<file path="src/rtl/regfile_mp.sv">
// rtl/regfile_mp.sv - multi-port register file with write bypass, busy scoreboard and clear sweep
module regfile_mp #(
   parameter int XLEN    = 32,
   parameter int NREG    = 32,
   parameter int NRD     = 2,
   parameter int ZERO_X0 = 1
) (
   input  logic                     clk,
   input  logic                     reset,
   input  logic [NRD*$clog2(NREG)-1:0] rd_addr,
   output logic [NRD*XLEN-1:0]      rd_data,
   output logic [NRD-1:0]           rd_busy,
   input  logic                     wr0_en,
   input  logic [$clog2(NREG)-1:0]  wr0_addr,
   input  logic [XLEN-1:0]          wr0_data,
   input  logic                     wr1_en,
   input  logic [$clog2(NREG)-1:0]  wr1_addr,
   input  logic [XLEN-1:0]          wr1_data,
   input  logic                     rsv_en,
   input  logic [$clog2(NREG)-1:0]  rsv_addr,
   input  logic                     clr_req,
   output logic                     clr_active
);

   localparam int AW = $clog2(NREG);

   typedef enum logic {IDLE, SWEEP} state_t;

   state_t          state_q, state_d;
   logic [AW-1:0]   idx_q;
   logic [XLEN-1:0] regs [NREG];
   logic [NREG-1:0] busy_q;
   logic            sweeping;
   logic            we0, we1, rsv;

   // Address 0 is not a real storage location when it is hardwired to zero.
   function automatic logic addr_ok(input logic [AW-1:0] a);
      return !((ZERO_X0 != 0) && (a == '0));
   endfunction

   assign sweeping = (state_q == SWEEP);

   // The sweep owns the array: all external updates are dropped while it runs.
   assign we0 = wr0_en & ~sweeping & addr_ok(wr0_addr);
   assign we1 = wr1_en & ~sweeping & addr_ok(wr1_addr);
   assign rsv = rsv_en & ~sweeping & addr_ok(rsv_addr);

   // Sweep controller next-state and clr_active decode.
   always_comb begin
      state_d    = state_q;
      clr_active = 1'b0;
      case (state_q)
         IDLE: begin
            if (clr_req) state_d = SWEEP;
         end
         SWEEP: begin
            clr_active = 1'b1;
            if (idx_q == AW'(NREG - 1)) state_d = IDLE;
         end
         default: state_d = IDLE;
      endcase
   end

   // Sweep state and index; index wraps naturally since NREG is a power of two.
   always_ff @(posedge clk or posedge reset) begin
      if (reset) begin
         state_q <= IDLE;
         idx_q   <= '0;
      end else begin
         state_q <= state_d;
         if (state_q == IDLE && clr_req) idx_q <= '0;
         else if (sweeping)              idx_q <= idx_q + AW'(1);
      end
   end

   // Array and scoreboard update; later assignments win, giving wr1 over wr0 and rsv over writes.
   always_ff @(posedge clk or posedge reset) begin
      if (reset) begin
         for (int i = 0; i < NREG; i++) regs[i] <= '0;
         busy_q <= '0;
      end else if (sweeping) begin
         regs[idx_q]   <= '0;
         busy_q[idx_q] <= 1'b0;
      end else begin
         if (we0) begin
            regs[wr0_addr]   <= wr0_data;
            busy_q[wr0_addr] <= 1'b0;
         end
         if (we1) begin
            regs[wr1_addr]   <= wr1_data;
            busy_q[wr1_addr] <= 1'b0;
         end
         if (rsv) busy_q[rsv_addr] <= 1'b1;
      end
   end

   for (genvar g = 0; g < NRD; g++) begin : g_rd
      logic [AW-1:0]   a;
      logic            hit0, hit1;
      logic [XLEN-1:0] data_g;
      logic            busy_g;

      assign a    = rd_addr[g*AW +: AW];
      assign hit0 = we0 && (wr0_addr == a);
      assign hit1 = we1 && (wr1_addr == a);

      // Read mux with same-cycle write forwarding; forced to zero during reset.
      always_comb begin
         data_g = regs[a];
         busy_g = busy_q[a] & ~hit0 & ~hit1;
         if (hit1)      data_g = wr1_data;
         else if (hit0) data_g = wr0_data;
         if (reset || !addr_ok(a)) begin
            data_g = '0;
            busy_g = 1'b0;
         end
      end

      assign rd_data[g*XLEN +: XLEN] = data_g;
      assign rd_busy[g]              = busy_g;
   end

endmodule

</file>
<file path="config.mk">
export PLATFORM = ihp-sg13g2
export DESIGN_NAME = regfile_mp
export DESIGN_NICKNAME = d
export VERILOG_FILES = /design/src/rtl/regfile_mp.sv
export SDC_FILE = /design/constraint.sdc
export NUM_CORES = 2
export LEC_CHECK = 0
export BUFFER_PORTS_ARGS = -buffer_cell sg13g2_buf_2
export CORE_MARGIN = 18
export CORE_UTILIZATION = 65
export CTS_BUF_LIST = sg13g2_buf_8
export CTS_CLUSTER_DIAMETER = 60
export DETAILED_ROUTE_END_ITERATION = 8
export HOLD_SLACK_MARGIN = 0.12
export PLACE_DENSITY = 0.84
export SLEW_MARGIN = 20
export SYNTH_ARGS = -nofsm -noshare
export SYNTH_HDL_FRONTEND = slang
export SYNTH_SLANG_ARGS = --single-unit
</file>
<file path="constraint.sdc">
create_clock -name clk -period 25 [get_ports clk]
set_input_delay 2.5 -clock clk [delete_from_list [all_inputs] [get_ports clk]]
set_output_delay 2.5 -clock clk [all_outputs]
set_load 0.005 [all_outputs]
</file>
Yosys cells after proc, flatten, opt, wreduce, memory -nomap -nowiden

Index checks and enable logic that the tools add are counted.

Flip-flop bits (word level): 1,062
Input bits: 95
Word-level logic and storage cells: 161

$add $sub $neg: 1
Magnitude comparators: 18
Equality and inequality tests: 5
Mux-type cells: 50
Bitwise operators: 29
Reductions and logical operators: 23

Operators by type and width:

| kind                                                               | count |
|---|---|
| 2-to-1 mux 1024 bit                                                | 4 |
| bitwise mux 1024 bit                                               | 2 |
| bitwise AND 1024 bit                                               | 1 |
| inverter 1024 bit                                                  | 1 |
| 2-to-1 mux 32 bit                                                  | 19 |
| demux 32 bit (select 5 bit)                                        | 3 |
| binary-select mux 32 bit (select 5 bit)                            | 2 |
| bitwise AND 32 bit                                                 | 3 |
| inverter 32 bit                                                    | 3 |
| less-than comparator 5 x 6 -> 1 bit (second input constant)        | 6 |
| OR 32 bit                                                          | 1 |
| greater-or-equal comparator 6 bit (second input constant)          | 5 |
| inverter 5 -> 6 bit                                                | 5 |
| zero test 5 bit                                                    | 5 |
| demux 1 bit (select 5 bit)                                         | 4 |
| == test 5 bit                                                      | 4 |
| greater-or-equal comparator 5 x 1 -> 1 bit (second input constant) | 4 |
| less-than comparator 6 x 1 -> 1 bit (second input constant)        | 3 |
| logical AND 1 bit                                                  | 12 |
| 2-to-1 mux 1 bit                                                   | 11 |
| bitwise AND 1 bit                                                  | 10 |
| binary-select mux 1 bit (select 5 bit)                             | 2 |
| 2-to-1 mux 5 bit                                                   | 2 |
| adder 5 x 1 -> 5 bit (second input constant)                       | 1 |
| other kinds (6)                                                    | 13 |

Logic depth before layout (Yosys ltp)

Depth in word-level cells: 14
Mapped depth: 13

Least setup slack after synthesis

OpenSTA, ideal clock, no wires.

Path type: input port to output port
Start: input port wr1_addr[2]
End: output port rd_busy[1]
Data arrival time: 3.533 ns
Setup slack: 18.967 ns
Cell stages on the path: 13
Cells stage by stage: buf_8 or3_1 buf_4 o21ai_1 buf_4 nor4_2 buf_8 nor2_2 buf_4 buf_8 nand3_1 a21oi_1 buf_1

Cells in the longest elaborated chain, start to end: 7
Elaborated cells between the ends (all ways): 8
Those cells by class: eq/ne: 1; mux: 1; bitwise: 3; reduce/logical: 3

Ends and longest elaborated chain:

| item                  | line | RTL |
|---|---|---|
| from (decl)           | 17   | `input logic [$clog2(NREG)-1:0] wr1_addr,` |
| zero test 5 bit       | 38   | `return !((ZERO_X0 != 0) && (a == '0));` |
| zero test 1 bit       | 38   |  |
| bitwise AND 1 bit     | 45   | `assign we1 = wr1_en & ~sweeping & addr_ok(wr1_addr);` |
| logical AND 1 bit (*) | 105  | `assign hit1 = we1 && (wr1_addr == a);` |
| inverter 1 bit (*)    | 110  | `busy_g = busy_q[a] & ~hit0 & ~hit1;` |
| bitwise AND 1 bit (*) | 110  |  |
| 2-to-1 mux 1 bit (*)  | 113  | `if (reset \|\| !addr_ok(a)) begin` |
| to (decl)             | 12   | `output logic [NRD-1:0] rd_busy,` |

Mark *: on every way between the ends. The rest lies on a longest branch, timed or not.

Final worst setup path

Start: input port rd_addr[2]
End: output port rd_data[11]

Cells in the longest elaborated chain, start to end: 7
Elaborated cells between the ends (all ways): 13
Those cells by class: eq/ne: 2; mux: 6; bitwise: 1; reduce/logical: 4

Ends and longest elaborated chain:

| item                                                  | line | RTL |
|---|---|---|
| from (decl)                                           | 10   | `input logic [NRD*$clog2(NREG)-1:0] rd_addr,` |
| inverter 5 -> 6 bit (implied by the code)             | 109  | `data_g = regs[a];` |
| binary-select mux 32 bit (select 5 bit)               | 109  |  |
| 2-to-1 mux 32 bit (implied by the code) (2 in series) | 109  |  |
| 2-to-1 mux 32 bit                                     | 112  | `else if (hit0) data_g = wr0_data;` |
| 2-to-1 mux 32 bit                                     | 111  | `if (hit1) data_g = wr1_data;` |
| 2-to-1 mux 32 bit (*)                                 | 113  |  |
| to (decl)                                             | 11   | `output logic [NRD*XLEN-1:0] rd_data,` |

Mark *: on every way between the ends. The rest lies on a longest branch, timed or not. The select of a mux whose other input is x is not followed.

==> summary.txt <==
Clock network
  – Root buf cell: buf_8
  – Hold-fix buffers, CTS: 0
  – Post-CTS sizing: 0
  – H-tree Lvls: 5
  – CTS tree: built
  – Clk sinks: about 1100
  – Clk Latency, worst-skew pair: 0.50 ns
  – Num CTS Buffers: 196
  – Clk buf depth: 4
  – Setup bufs post-CTS: 0
  – Clk slew on worst S/H paths: about 0.030 ns

Synthesis
  – Yosys warns: 1
  – Cell taking the most area after synthesis: dfrbpq_1
  – Main synth FF type: dfrbpq_1
  – Top post-synthesis cells by area: dfrbpq_1, o21ai_1, mux4_1, nand2_1, a21oi_1
  – Synthesized area per cell: 15.1 um2
  – Syn nets: between 10000 and 15000
  – Post-synthesis register bit count: between 1000 and 1500
  – Top-count cell post-synth: o21ai_1
  – Top cell type's share of synthesized area: 0.347
  – Yosys cell types: 39
  – Synthesized area: 150000 um2
  – Post-synthesis instance total: approximately 10000
  – Commonest cells post-synth: o21ai_1, nand2_1, dfrbpq_1
  – Register area share after synthesis: 0.347

Final layout
  – Final core utilization: 0.649
  – Final instance area: ~150000 um2
  – Synth-to-Final Area Change: -1.22%
  – # diodes: 0
  – Total Nets Final: slightly above 10000
  – Share of cells above drive strength 1: 0.0467

Worst setup path
  – Crit path cell chain: buf_2, buf_1, buf_1, buf_1, buf_1, buf_1, buf_1, buf_1, buf_1, buf_1, mux4_1, nand2b_1, o21ai_1, a22oi_1, nand3_1, a221oi_1, buf_2
  – Critical path peak fanout: 8
  – Buf+Inv Stages, Crit Path: 11
  – Critical path origin: rd_addr[2]
  – Worst setup EP type: output pin
  – Reg2Reg Launch Point: state_q
  – Crit-path leading delay family: buffers and inverters
  – WP data arrival: between 6 and 7 ns
  – Crit path top cell by count: buf_1
  – WP data required: between 20 and 25 ns
  – WS Path Type: input port to output pin
  – CP max-delay cell: buf_1
  – Worst setup SP type: input port
  – CP max stage delay: 0.42 ns

Hold path
  – Worst hold path startpoint: regs[1017]
  – Worst hold path class: register to register

Outcome
  – Failing checks: fanout limit
  – Status: finished with violations

STA
  – Fmax achieved: between 100 and 150 MHz
  – Slew @ Worst Pin: approximately 1.2 ns
  – Hold Violations, Final: 0
  – Period minus WS final: between 8 and 9 ns
  – Period utilisation layout: 0.351
  – Clock Skews: 0.0169 ns
  – Slew HR: 0.521
  – Pins over their fanout limit: 1
  – RSZ-0062 raised after global routing: false
  – Final setup viols: 0
  – Setup TNS: 0 ns
  – Number of max-slew violations in the final report: 0

Placement
  – Post-DP HPWL: ~370000 um
  – Port Buf Inserts: between 150 and 200
  – Placed Area: approximately 140000 um2
  – RePlAce Congestion: a little over 0.7

Detailed routing
  – Final WL: 472000 um
  – First-pass iteration count of the detailed router: 5
  – Iter 0 DRT Violations: around 13000
  – Overall via count from detail_route: approximately 87000
  – DRC: 0
  – Routed length per instance: 46.5 um
  – Via-per-instance ratio: 8.61
  – Number of routed nets with antenna violations: 0

Floorplan
  – Area of the die: approximately 270000 um2
  – Num ports: ~160
  – Initial core utilization: 0.657
  – Tap cells: 0
  – Rows: between 100 and 150
  – Core ar.: about 230000 um2
  – Width of the chip: about 520 um
  – Die H: 517 um

Power and ir drop
  – Power Density: 41.1 nW/um2
  – Total power: slightly above 6000 uW
  – VDD IR-drop max: ~1.4 mV
  – Leakage Power: just under 6 uW

Run
  – Max_cap viols: 0

Global route
  – First-pass GRT wire length: around 660000 um
  – Largest net degree at the start of global routing: 17
  – Global route overflow: 0
  – Gr usage total: 0.218
  – Vias in the first global route: 77400
  – Initial antenna violation count: 3
-- stage by stage --
| stage | instances | setup slack, ns | hold WS (ns) |
|---|---|---|---|
| 2_1_floorplan | 9918 | 4.42 | 0.264 |
| 5_1_grt | 10100 | 16.27 | 0.302 |
| 3_5_place_dp | 9879 | 16.43 | 0.277 |
| 3_3_place_gp | 9879 | 16.56 | 0.276 |
| 6_report | 10100 | 16.23 | 0.287 |
| 4_1_cts | 10100 | 16.43 | 0.287 |
-- area by class of cell --
cell class	instances	area, um2
repair buffers	1768	13100
inverters	134	737
fillers	10900	80300
flip-flops and latches	1062	52000
clock buffers	218	5140
clock inverters	43	305
multi-input cells	6915	76900
-- registers in the layout (all words and copies together), names as in the netlist --
name     count
state_q      1
busy_q      32
idx_q        5
regs      1024
-- metal layers --
| layer | GRT usage | share of wire | wire length [um] | up-vias |
|---|---|---|---|---|
| Metal5 | 0.0140 | 0.030 | 14300 | - |
| Metal3 | 0.345 | 0.43 | 202000 | 10300 |
| Metal2 | 0.464 | 0.36 | 170000 | 39800 |
| Metal4 | 0.0641 | 0.18 | 85300 | 1131 |
| Metal1 | - | - | - | 36000 |
-- cells in the final DEF (no fill, tap or decap), types with 8 or more instances in the layout --
cell type  instances
o21ai_1         1759
buf_1           1607
nand2_1         1513
dfrbpq_1        1062
a21oi_1          900
nand2b_1         551
a22oi_1          447
mux4_1           395
mux2_1           384
nor2_1           251
buf_8            218
nand3_1          214
buf_2            161
inv_1            152
a221oi_1         149
nand4_1           72
and2_1            68
a21o_1            31
nor3_1            29
nor2b_1           22
nor3_2            21
nor2_2            20
xnor2_1           17
inv_2             16
a21oi_2            9
nor4_1             9
inv_4              9
or2_1              8
nand2_2            8
-- path summary, 6_finish.rpt --
check	end	slack, ns	cells past startpoint
setup / recovery	rd_data[11]	16.23	17
max in group asynchronous	regs[21]	20.14	10
hold / removal	regs[1017]	0.29	1
setup reg to reg	regs[651]	21.67	15
hold reg to reg	regs[1017]	0.29	1
min in group asynchronous	regs[634]	2.51	2
-- power breakdown --
group | switching, uW | total [uW] | internal [uW]
Clock | 506 | 1160 | 651
Sequential | 336 | 3210 | 2880
Combinational | 1070 | 1720 | 652
-- cell families after synthesis --
logic type	count (synthesis)	synth area share
xor gates and xnor gates	23	0.00222
AOI/OAI and AO/OA	3295	0.211
and+or+nand+nor	2818	0.153
buffers and inverters	1941	0.141
muxes	779	0.147
DFF	1062	0.347
Note: power is estimated with default switching activity, not from simulation.
